[src/rtl/sipo_pkg.sv]
// Shared types and constants for the sipo_deser serial-to-parallel deserialiser.
package sipo_pkg;

    // Receive FSM: DATA collects word bits, PAR samples the trailing parity bit.
    typedef enum logic [0:0] {
        DATA = 1'b0,
        PAR  = 1'b1
    } sipo_state_t;

    // Default word width.
    localparam int unsigned SIPO_N_DEF = 8;

endpackage

[src/rtl/sipo_shift.sv]
// Shift register and bit counter for sipo_deser. Assembles serial bits in the
// configured order and strobes when the N-th bit of a word is sampled.
module sipo_shift
    import sipo_pkg::*;
#(
    parameter int unsigned N         = SIPO_N_DEF,
    parameter bit          MSB_FIRST = 1'b1
) (
    input  logic         clk_i,
    input  logic         n_res_i,
    input  logic         shift_en_i,
    input  logic         clr_i,
    input  logic         sin_i,
    output logic [N-1:0] sr_o,
    output logic [N-1:0] word_o,
    output logic         done_o
);

    localparam int unsigned     CntW   = $clog2(N);
    localparam logic [CntW-1:0] CntMax = CntW'(N - 1);

    logic [N-1:0]    sr_q, sr_d;
    logic [N-1:0]    sr_shift;
    logic [CntW-1:0] cnt_q, cnt_d;
    logic            done;

    // Order selection: MSB-first pushes in at bit 0 so the first bit ends up on top.
    if (MSB_FIRST) begin : g_msb_first
        assign sr_shift = {sr_q[N-2:0], sin_i};
    end else begin : g_lsb_first
        assign sr_shift = {sin_i, sr_q[N-1:1]};
    end

    // Next-state for shift register and counter; clr beats a same-edge shift.
    always_comb begin
        sr_d  = sr_q;
        cnt_d = cnt_q;
        done  = 1'b0;
        if (clr_i) begin
            sr_d  = '0;
            cnt_d = '0;
        end else if (shift_en_i) begin
            sr_d = sr_shift;
            if (cnt_q == CntMax) begin
                cnt_d = '0;
                done  = 1'b1;
            end else begin
                cnt_d = cnt_q + CntW'(1);
            end
        end
    end

    // State registers with synchronous active-low reset.
    always_ff @(posedge clk_i) begin
        if (!n_res_i) begin
            sr_q  <= '0;
            cnt_q <= '0;
        end else begin
            sr_q  <= sr_d;
            cnt_q <= cnt_d;
        end
    end

    assign sr_o   = sr_q;
    // Word including the bit sampled on this edge, valid when done_o is high.
    assign word_o = sr_shift;
    assign done_o = done;

endmodule

[src/rtl/sipo_deser.sv]
// Serial-in parallel-out deserialiser with registered valid/ready output.
// Optional trailing even-parity check enabled by defining SIPO_DESER_PARITY_EN.
module sipo_deser
    import sipo_pkg::*;
#(
    parameter int unsigned N         = SIPO_N_DEF,
    parameter bit          MSB_FIRST = 1'b1
) (
    input  logic         clk,
    input  logic         n_res,
    input  logic         sin,
    input  logic         sin_en,
    input  logic         clr,
    input  logic         q_ready,
    output logic [N-1:0] Q,
    output logic         q_valid,
    output logic         overrun,
    output logic         par_err
);

    logic         shift_en;
    logic [N-1:0] sr;
    logic [N-1:0] word_shift;
    logic         word_done;
    logic         deliver;
    logic [N-1:0] deliver_word;

    logic [N-1:0] q_q, q_d;
    logic         valid_q, valid_d;
    logic         overrun_q, overrun_d;

    sipo_shift #(
        .N         (N),
        .MSB_FIRST (MSB_FIRST)
    ) u_shift (
        .clk_i      (clk),
        .n_res_i    (n_res),
        .shift_en_i (shift_en),
        .clr_i      (clr),
        .sin_i      (sin),
        .sr_o       (sr),
        .word_o     (word_shift),
        .done_o     (word_done)
    );

`ifdef SIPO_DESER_PARITY_EN
    sipo_state_t state_q, state_d;
    logic        par_err_q, par_err_d;

    // Bits only enter the shift register while collecting data; in PAR the
    // completed word sits untouched in sr.
    assign shift_en     = sin_en & (state_q == DATA);
    assign deliver_word = sr;

    // FSM next-state and parity decision.
    always_comb begin
        state_d   = state_q;
        par_err_d = 1'b0;
        deliver   = 1'b0;
        if (clr) begin
            state_d = DATA;
        end else begin
            unique case (state_q)
                DATA: begin
                    if (word_done) state_d = PAR;
                end
                PAR: begin
                    if (sin_en) begin
                        state_d = DATA;
                        if ((^sr ^ sin) == 1'b0) deliver = 1'b1;
                        else                     par_err_d = 1'b1;
                    end
                end
                default: state_d = DATA;
            endcase
        end
    end

    // FSM state and parity-error pulse register.
    always_ff @(posedge clk) begin
        if (!n_res) begin
            state_q   <= DATA;
            par_err_q <= 1'b0;
        end else begin
            state_q   <= state_d;
            par_err_q <= par_err_d;
        end
    end

    assign par_err = par_err_q;

    // The in-flight shifted word is not needed: delivery waits for the parity edge.
    logic unused_word_shift;
    assign unused_word_shift = ^word_shift;
`else
    assign shift_en     = sin_en;
    assign deliver      = word_done;
    assign deliver_word = word_shift;
    assign par_err      = 1'b0;

    logic unused_sr;
    assign unused_sr = ^sr;
`endif

    // Holding register: load on delivery if empty or being drained, else flag overrun.
    always_comb begin
        q_d       = q_q;
        valid_d   = valid_q;
        overrun_d = overrun_q;
        if (valid_q && q_ready) valid_d = 1'b0;
        if (deliver) begin
            if (!valid_q || q_ready) begin
                q_d     = deliver_word;
                valid_d = 1'b1;
            end else begin
                overrun_d = 1'b1;
            end
        end
        if (clr) overrun_d = 1'b0;
    end

    // Output registers.
    always_ff @(posedge clk) begin
        if (!n_res) begin
            q_q       <= '0;
            valid_q   <= 1'b0;
            overrun_q <= 1'b0;
        end else begin
            q_q       <= q_d;
            valid_q   <= valid_d;
            overrun_q <= overrun_d;
        end
    end

    assign Q       = q_q;
    assign q_valid = valid_q;
    assign overrun = overrun_q;

endmodule

[config.mk]
export PLATFORM = asap7
export DESIGN_NAME = sipo_deser
export DESIGN_NICKNAME = d
export VERILOG_FILES = /design/src/rtl/sipo_pkg.sv /design/src/rtl/sipo_shift.sv /design/src/rtl/sipo_deser.sv
export SDC_FILE = /design/constraint.sdc
export NUM_CORES = 1
export LEC_CHECK = 0
export BUFFER_PORTS_ARGS = -buffer_cell BUFx2_ASAP7_75t_R
export CAP_MARGIN = 20
export CORE_MARGIN = 2.5
export CORE_UTILIZATION = 45
export CORNER = BC
export CTS_BUF_LIST = BUFx8_ASAP7_75t_R
export CTS_CLUSTER_DIAMETER = 50
export CTS_CLUSTER_SIZE = 12
export DETAILED_ROUTE_END_ITERATION = 10
export GPL_ROUTABILITY_DRIVEN = 0
export PLACE_DENSITY = 0.67
export SYNTH_ARGS = -nofsm -noshare
export SYNTH_HDL_FRONTEND = slang
export SYNTH_HIERARCHICAL = 1
export SYNTH_MINIMUM_KEEP_SIZE = 0
export SYNTH_SLANG_ARGS = --single-unit
export TNS_END_PERCENT = 5
[constraint.sdc]
# times in ps, capacitances in fF
create_clock -name clk -period 270 [get_ports clk]
set_clock_uncertainty 20 [all_clocks]
set_input_delay 40.5 -clock clk [delete_from_list [all_inputs] [get_ports clk]]
set_output_delay 40.5 -clock clk [all_outputs]
set_load 1 [all_outputs]
* After elaboration in Yosys (flattened, before gate mapping)
Index checks and enable logic that the tools add are counted.
Storage, ports and cells: register bits after elaboration 20
Operators by class: reduce and logical (&&, ||, !) cells 6, equality and inequality tests 1, bitwise operators 2, $add $sub $neg 1, muxes and demuxes 7
Operators by type and width (count):
- 1-bit 2-to-1 mux | 6
- 2-bit AND reduction | 2
- 3-bit by 1-bit adder with 3-bit output (second input constant) | 1
- 3-bit equality test (second input constant) | 1
- 3-bit 2-to-1 mux | 1
- 1-bit inverter | 2
- 2-bit OR reduction | 1
- 1-bit logical AND | 1
- 1-bit logical NOT | 1
- 1-bit logical OR | 1

* Longest topological paths before layout
Gate-level depths: netlist of the first run.
depth in word-level cells 5, mapped depth 8, depth with buffers taken out 6

* Hierarchy
Netlist of the first run, hierarchy kept.
Modules (own cells, without submodules):
- sipo_shift | cells each 61, seq. area each 3.208 um2, area an instance 7.465 um2, times used 1
- sipo_deser | cells each 45, seq. area each 2.916 um2, area an instance 5.774 um2, times used 1

* Worst setup path after synthesis of the first run
No wires, ideal clock.
path kind input to register, from input sin_en, to register q_q[2] (netlist: Q[2]), path buffers 2, required time 234.8 ps, arrival 175.1 ps, stages on the path 8, setup slack 59.7 ps, cells stage by stage BUFx6f -> INVx3 -> OR5x1 -> INVx1 -> OAI21x1 -> BUFx6f -> NAND2x1 -> OA211x2
Between the ends: word-level cells in the longest chain between the ends 3
RTL lines:
- from (decl) | RTL line sipo_deser.sv:12 | input logic sin_en,
- 1-bit 2-to-1 mux | RTL line sipo_shift.sv:42 | end else if (shift_en_i) begin
- 1-bit 2-to-1 mux | RTL line sipo_shift.sv:39 | if (clr_i) begin
- named net deliver | RTL line sipo_deser.sv:25 | logic deliver;
- 2-bit AND reduction (no line)
- to (signal assigned) | RTL line sipo_deser.sv:129 | q_q <= q_d;
- to (decl) | RTL line sipo_deser.sv:28 | logic [N-1:0] q_q, q_d;
The timed path passes the listed nets, and every way through them passes these cells. A chain may end at the register's enable or synchronous reset.

* Worst setup path after layout of the first run
from register u_shift.cnt_q[0], to register q_q[6] (netlist: Q[6])
Between the ends: word-level cells in the longest chain between the ends 5
RTL lines:
- from (decl) | RTL line sipo_shift.sv:24 | logic [CntW-1:0] cnt_q, cnt_d;
- from (signal assigned) | RTL line sipo_shift.sv:60 | cnt_q <= cnt_d;
- 3-bit equality test | RTL line sipo_shift.sv:44 | if (cnt_q == CntMax) begin
- 1-bit 2-to-1 mux | RTL line sipo_shift.sv:44
- 1-bit 2-to-1 mux | RTL line sipo_shift.sv:42
- 1-bit 2-to-1 mux | RTL line sipo_shift.sv:39
- named net deliver | RTL line sipo_deser.sv:25
- 2-bit AND reduction (no line)
The timed path passes the listed nets, and every way through them passes these cells.

==> flow_summary_export.csv, run 1 <==
group,metric,value,unit
power_and_ir_drop,peakVddDrop,6.49,mV
floorplanning,die_h,10.3,um
placement,dp_hpwl,158,um
timing,rsz0062_at_grt,"no",
timing,post-route-min-period,197,ps
clock_network,cts_max_path_buffers,2,
setup_path,critPathRequiredTime,276,ps
routing,first_pass_iters,4,
routing,via_per_inst,5.19,
clock_network,cts-hold-fix-buffers,0,
timing,relSlewSlack,70.6,%
setup_path,arrival,203,ps
clock_network,postCtsResizedCells,0,
clock_network,cts_tree,"done",
grt,grt_most_used_layer,"M2",
finish,final_cell_area,14.4,um2
job,cap_violations,0,
timing,worst_pin_slew,94.2,ps
timing,fmax,5.08,GHz
grt,grt_pass1_vias,694,
routing,drc,0,
synthesis,yosysWarnings,33,
setup_path,crit_type,"reg2reg",
finish,drive_gt1_share,36.7,%
grt,track_usage,2.34,%
status,status,"complete, no violations",
clock_network,cts.sinks,20,
floorplanning,start_util,49.9,%
worst_hold_path,whs_path_depth,3,
power_and_ir_drop,cellPowerDensity,14800,nW/um2
grt,grtUsagem2,5.60,%
routing,vias,753,
routing,drt_wl_total,197,um
floorplanning,fp.dieW,10.3,um
routing,drtAntennaViolNets,0,
grt,grt_pass1_wl,326,um
synthesis,syn_avg_cell_area,0.125,um2
clock_network,clk_pin_slew,11,ps
worst_hold_path,worstHoldPathType,"in2reg",
timing,maxSlewViolCount,0,
clock_network,htreeDepth,1,
placement,port_buffers,15,
setup_path,cp-end-kind,"flop",
routing,routedWlPerCell,1.36,um
synthesis,syn_area,12.7,um2
finish,synthToLayoutAreaGrowth,13.1,%
floorplanning,ios,17,
grt,use_m3,3.36,%
timing,totalNegativeSetupSlack,0,ps
clock_network,cts_inserted_buffers,3,
clock_network,cts_root_buf,"BUFx8",
clock_network,cts_setup_buffers,0,
setup_path,path_max_fanout,16,
routing,drt-initial-drc-count,42,
grt,grt_util_m4,1.15,%
grt,grt_max_degree,17,
timing,hold_violations,0,
synthesis,postSynthCellCount,102,
grt,overflow,0,
timing,min_period_over_period,72.9,%
synthesis,synth_nets,108,
power_and_ir_drop,leakage,8.74,nW
finish,nNetsFinal,117,
floorplanning,rows,18,
floorplanning,dieArea,106,um2
setup_path,cp-start-kind,"flop",
setup_path,r2r_cells,5,
timing,setup-violations-final,0,
setup_path,r2r_slack,73,ps
clock_network,clk_latency,33,ps
floorplanning,coreArea,25.5,um2
finish,antenna_cells,0,
placement,placed_area,13.8,um2
[state kept, by name, indices dropped and copies added, names as in the netlist]
name and cells:
Q 8, u_shift/cnt_q 3, q_valid 1, u_shift/sr_o 7
overrun 1
[final timing paths]
| check | start | end |
|---|---|---|
| setup reg to reg | u_shift/cnt_q[0] | Q[6] |
| hold reg to reg | u_shift/sr_o[6] | Q[7] |
| hold / removal | clr | overrun |
| setup / recovery | u_shift/cnt_q[0] | Q[6] |
[power breakdown]
part / switching [W] / internal, W
Clock: 0.0000344 / 0.0000505
Sequential: 0.00000146 / 0.000114
Combinational: 0.00000681 / 0.00000543
[layout make-up]
cell class / instances / area [um2]
clock buffers: 3 / 0.525
fillers: 134 / 11.1
inverters: 24 / 1.08
multi-input cells: 45 / 4.65
flip-flops and latches: 20 / 5.83
well taps: 36 / 1.05
tie cells: 1 / 0.0437
repair buffers: 16 / 1.18
[cell usage in the layout (no fill, tap or decap), drive strengths merged]
cell type and count:
OAI21 1, AO31 1, OA211 16, AO21 2, BUF 19, OA21 2
OR4 1, NOR2 1, TIELO 1, NAND2 15, DFFHQN 20, INV 24
AND2 1, OR5 1, AND3 3, OR3 1
[per-layer routing]
metal  vias up  routed length, um
M1         330                  -
M2         387                 95
M3          28                 75
M4           8                 12
M5           0                 13
M6           0                  0
M7           -                  0
[per-stage QoR]
stage / util, % / total power, W / setup WS (ps) / hold WS [ps] / instances
after floorplan: - / 0.000131 / 59.7 / 20.5 / 102
after global placement: 54.4 / 0.000131 / 55.8 / 31.7 / 142
after detailed placement: 54.4 / 0.000131 / 53.4 / 32.0 / 142
after CTS: 56.4 / 0.000214 / 74.1 / 2.29 / 145
after global routing: 56.4 / 0.000217 / 66.1 / 2.64 / 145
final: 56.4 / 0.000213 / 73.3 / 2.49 / 145
[worst max-delay path: stages, from the launching register on]
cell,delay (ps)
DFFHQNx1,45
OR5x1,32
INVx1,13
OAI21x1,38
NAND2x1,17
OA211x2,21
Note: power is estimated with default switching activity, not from simulation.
==> inputs of run 2 (changes only) <==
PLACE_DENSITY = 0.7   (was 0.67)
clock period = 170 ps   (was 270 ps; I/O delays follow)
==> flow_summary_export.csv, run 2 (synthesis gave the netlist of run 1 again) <==
group,metric,value,unit
status,status,"complete, no violations",
setup_path,cp-end-kind,"flop",
routing,vias,816,
placement,dp.cells,149,
placement,place_ws,-5.33,ps
floorplanning,fp.dieW,10.3,um
worst_hold_path,worstHoldPathType,"in2reg",
job,cap_violations,0,
timing,min_period_over_period,99.1,%
timing,hold_violations,0,
timing,setup-violations-final,0,
routing,wl_m4,13,um
placement,port_buffers,15,
setup_path,cp-start-kind,"flop",
floorplanning,dieArea,106,um2
routing,wl_m3,97,um
finish,largest_reg_flops,8,
timing,worst_pin_slew,29.2,ps
routing,via_per_inst,5.20,
floorplanning,ios,17,
routing,drtAntennaViolNets,0,
timing,relSlewSlack,90.9,%
grt,grt_max_degree,17,
routing,first_pass_iters,2,
timing,fmax,5.94,GHz
floorplanning,coreArea,25.5,um2
routing,routedWlPerCell,1.39,um
floorplanning,rows,18,
clock_network,cts_tree,"done",
setup_path,critPathRequiredTime,176,ps
clock_network,cts.sinks,20,
floorplanning,start_util,49.9,%
finish,finalCoreUtilization,60.5,%
finish,final_common_cell,"INVx1",
setup_path,path_max_fanout,8,
finish,layout_common_cells,"INVx1, DFFHQNx1, BUFx2, OA211x2, NAND2x1",
grt,grt_pass1_vias,812,
grt,grt_pass1_wl,352,um
grt,overflow,0,
clock_network,cts_root_buf,"BUFx8",
routing,drt-initial-drc-count,31,
finish,stdcell_count,157,
finish,synthToLayoutAreaGrowth,21.4,%
clock_network,clk_latency,34,ps
finish,drive_gt1_share,43.8,%
timing,whs,5.23,ps
routing,drt_wl_total,219,um
clock_network,cts_max_path_buffers,2,
timing,post-route-min-period,168,ps
setup_path,crit_type,"reg2reg",
finish,nNetsFinal,129,
power_and_ir_drop,leakage,10.0,nW
floorplanning,die_h,10.3,um
power_and_ir_drop,cellPowerDensity,22200,nW/um2
routing,drc,0,
grt,track_usage,2.53,%
setup_path,arrival,175,ps
clock_network,htreeDepth,1,
clock_network,clk_pin_slew,11,ps
finish,antenna_cells,0,
placement,dp_hpwl,168,um
timing,totalNegativeSetupSlack,0,ps
clock_network,cts_inserted_buffers,3,
timing,rsz0062_at_grt,"yes",
timing,maxSlewViolCount,0,
clock_network,cts_setup_buffers,0,
timing,setup_slack,1.55,ps
power_and_ir_drop,peakVddDrop,11.5,mV
routing,drt-m2-wl,91,um
==> run 2: per-layer routing <==
| metal | vias to the layer above | track usage [%] | share of wire [%] |
|---|---|---|---|
| M1 | 354 | - | - |
| M2 | 417 | 5.16 | 42 |
| M3 | 31 | 4.45 | 44 |
| M4 | 14 | 1.22 | 5.9 |
| M5 | 0 | 1.65 | 7.8 |
| M6 | 0 | 0 | 0 |
| M7 | - | 0 | 0 |
==> run 2: repair_timing <==
| action | CTS | global route |
|---|---|---|
| gates resized for setup | 0 | 0 |
| hold buffers | 4 | 0 |
| setup endpoints to repair | 0 | 8 |
| hold endpoints to repair | 4 | 0 |
==> run 2: metrics by stage <==
stage,power (W),instance area (um2)
6_report,0.000342,15.4
3_3_place_gp,0.000210,14.5
4_1_cts,0.000344,15.3
2_1_floorplan,0.000207,12.7
5_1_grt,0.000349,15.4
3_5_place_dp,0.000210,14.5
==> run 2: worst paths after layout <==
path	end	slack, ps	depth (start not counted)	startpoint
min	u_shift/sr_o[0]	5	3	sin
min reg2reg	u_shift/sr_o[6]	33	2	u_shift/sr_o[6]
max	Q[7]	2	6	u_shift/cnt_q[1]
max reg2reg	Q[7]	2	6	u_shift/cnt_q[1]
==> run 2: worst max-delay path: stages (launching register included) <==
cell	delay, ps
DFFHQNx1	38
OR5x1	35
INVx2	9
OAI21x1	11
BUFx6f	18
NAND2x1	8
OA211x2	20
==> run 2: final cells by class <==
cell class                 count  area [um2]
fill                         157        10.0
sequential                    20        5.83
multi-input combinational     45        4.65
timing repair buffer          28        2.22
inverter                      24        1.09
tap                           36        1.05
clock buffer                   3       0.525
tie                            1      0.0437
==> run 2: where the power goes <==
group / switching [W] / internal (W)
Clock: 0.0000550 / 0.0000802
Sequential: 0.00000190 / 0.000181
Combinational: 0.0000122 / 0.0000116
Total: 0.0000691 / 0.000273
==> inputs of run 3 (changes only) <==
--- a/config.mk
+++ b/config.mk
@@ -7,2 +7,3 @@
 export LEC_CHECK = 0
+export ABC_AREA = 1
 export BUFFER_PORTS_ARGS = -buffer_cell BUFx2_ASAP7_75t_R
@@ -17,3 +18,3 @@
 export GPL_ROUTABILITY_DRIVEN = 0
-export PLACE_DENSITY = 0.7
+export PLACE_DENSITY = 0.69
 export SYNTH_ARGS = -nofsm -noshare
==> constraint.sdc (replaced) <==
# times in ps, capacitances in fF
create_clock -name clk -period 170 [get_ports clk]
set_clock_uncertainty 20 [all_clocks]
set_input_delay 34 -clock clk [delete_from_list [all_inputs] [get_ports clk]]
set_output_delay 34 -clock clk [all_outputs]
set_load 1 [all_outputs]
==> flow_summary_export.csv, run 3 <==
group,metric,value,unit
placement,place_ws,1.91,ps
timing,min_period_over_period,95.8,%
placement,port_buffers,15,
timing,setup-violations-final,0,
grt,overflow,0,
power_and_ir_drop,p_total,0.000353,W
clock_network,clk_pin_slew,11,ps
finish,largest_reg_flops,8,
routing,wl_m4,14,um
floorplanning,start_util,48.4,%
finish,drive_gt1_share,39.3,%
setup_path,cp-start-kind,"flop",
finish,antenna_cells,0,
power_and_ir_drop,peakVddDrop,11.1,mV
finish,synthToLayoutAreaGrowth,15.6,%
power_and_ir_drop,cellPowerDensity,20400,nW/um2
grt,grt_pass1_wl,346,um
synthesis,syn_area,15.0,um2
timing,setup_slack,7.22,ps
setup_path,crit_type,"reg2reg",
timing,post-route-min-period,163,ps
setup_path,critPathRequiredTime,177,ps
grt,grt_max_degree,17,
routing,drc,0,
setup_path,r2r-start,"u_shift/cnt_q[1]",
worst_hold_path,hp-start,"clr",
setup_path,crit_family,"simple AND/OR/NAND/NOR gates",
setup_path,cp-end-kind,"flop",
routing,routedWlPerCell,1.18,um
floorplanning,rows,20,
power_and_ir_drop,leakage,11.0,nW
status,status,"complete, no violations",
setup_path,r2r_slack,7,ps
finish,layout_common_cells,"INVx1, DFFHQNx1, NAND2x1, BUFx2, OAI21x1",
finish,final_common_cell,"INVx1",
floorplanning,die_h,10.8,um
grt,track_usage,2.38,%
timing,hold_violations,0,
routing,drt_wl_total,206,um
placement,placed_area,16.7,um2
timing,worst_pin_slew,34.1,ps
setup_path,r2r_end,"Q[7]",
routing,drtAntennaViolNets,0,
timing,totalNegativeSetupSlack,0,ps
setup_path,crit_path_top_delay_cell,"DFFHQNx1",
synthesis,syn_avg_cell_area,0.124,um2
routing,wl_m3,86,um
setup_path,cp_cell_sequence,"INVx1 -> NAND2x1 -> NOR3x1 -> OAI21x1 -> BUFx6f -> AND2x2 -> NOR2x1",
synthesis,postSynthCellCount,121,
placement,dp_hpwl,176,um
synthesis,yosysWarnings,33,
worst_hold_path,worstHoldEndpoint,"overrun",
timing,maxSlewViolCount,0,
timing,fmax,6.14,GHz
floorplanning,dieArea,116,um2
floorplanning,fp.dieW,10.8,um
worst_hold_path,worstHoldPathType,"in2reg",
setup_path,r2r_cells,7,
routing,drt-m2-wl,89,um
setup_path,arrival,169,ps
finish,nNetsFinal,143,
timing,rsz0062_at_grt,"no",
worst_hold_path,whs_path_depth,4,
clock_network,cts_tree,"done",
finish,finalCoreUtilization,56.0,%
setup_path,path_buf_inv,2,
clock_network,htreeDepth,1,
clock_network,cts_inserted_buffers,3,
routing,first_pass_iters,2,
clock_network,cts_max_path_buffers,2,
routing,vias,824,
grt,grt_pass1_vias,820,
setup_path,path_max_fanout,16,
clock_network,cts_root_buf,"BUFx8",
routing,via_per_inst,4.71,
floorplanning,ios,17,
setup_path,slowest_delay,38,ps
clock_network,cts.sinks,20,
job,cap_violations,0,
clock_network,postCtsResizedCells,0,
synthesis,synth_nets,127,
setup_path,crit_start,"u_shift/cnt_q[1]",
floorplanning,coreArea,30.9,um2
timing,relSlewSlack,89.4,%
finish,final_cell_area,17.3,um2
routing,drt-initial-drc-count,19,
clock_network,clk_latency,34,ps
==> run 3: layout make-up <==
cell class / instances / area (um2)
Timing Repair Buffer: 24 / 1.92
Multi-Input combinational cell: 64 / 6.75
Tie cell: 1 / 0.0437
Tap cell: 40 / 1.17
Inverter: 23 / 1.06
Clock buffer: 3 / 0.525
Fill cell: 180 / 13.6
Sequential cell: 20 / 5.83
==> run 3: power breakdown <==
group	total [W]	switching [W]	internal, W
clock network	0.000135	0.0000546	0.0000802
registers	0.000184	0.00000260	0.000181
logic	0.0000346	0.0000205	0.0000141
==> run 3: what timing repair did <==
action                                 CTS  global route
setup buffers                            0             0
endpoints found under the hold margin    1             0
hold buffers                             1             0
==> run 3: how the worst max path moves through the flow <==
stage                     cells after the start    to  slack, ps
after detailed placement                      7  Q[0]          2
after floorplan                               7  Q[2]        -13
after global placement                        7  Q[4]          5
final                                         7  Q[7]          7
after global routing                          7  Q[1]        0.6
after CTS                                     7  Q[0]          7
==> run 3: worst reg2reg max path: stages, from the launching register on <==
cell and delay, ps:
DFFHQNx1 38, INVx1 13, NAND2x1 12, NOR3x1 14, OAI21x1 12, BUFx6f 20
AND2x2 19, NOR2x1 7
==> run 3: stage by stage <==
step	hold WS (ps)	instances
global route	3.55	175
global placement	15.9	171
floorplan	15.1	121
finish	2.52	175
CTS	2.47	175
detailed placement	17.1	171
==> run 3: metal layers <==
metal | part of all wire [%] | vias up | global-route usage [%]
M7 | 0 | - | 0
M5 | 7.8 | 0 | 1.63
M6 | 0 | 0 | 0
M1 | - | 376 | -
M4 | 6.8 | 12 | 1.25
M3 | 42 | 23 | 4.02
M2 | 43 | 413 | 4.91
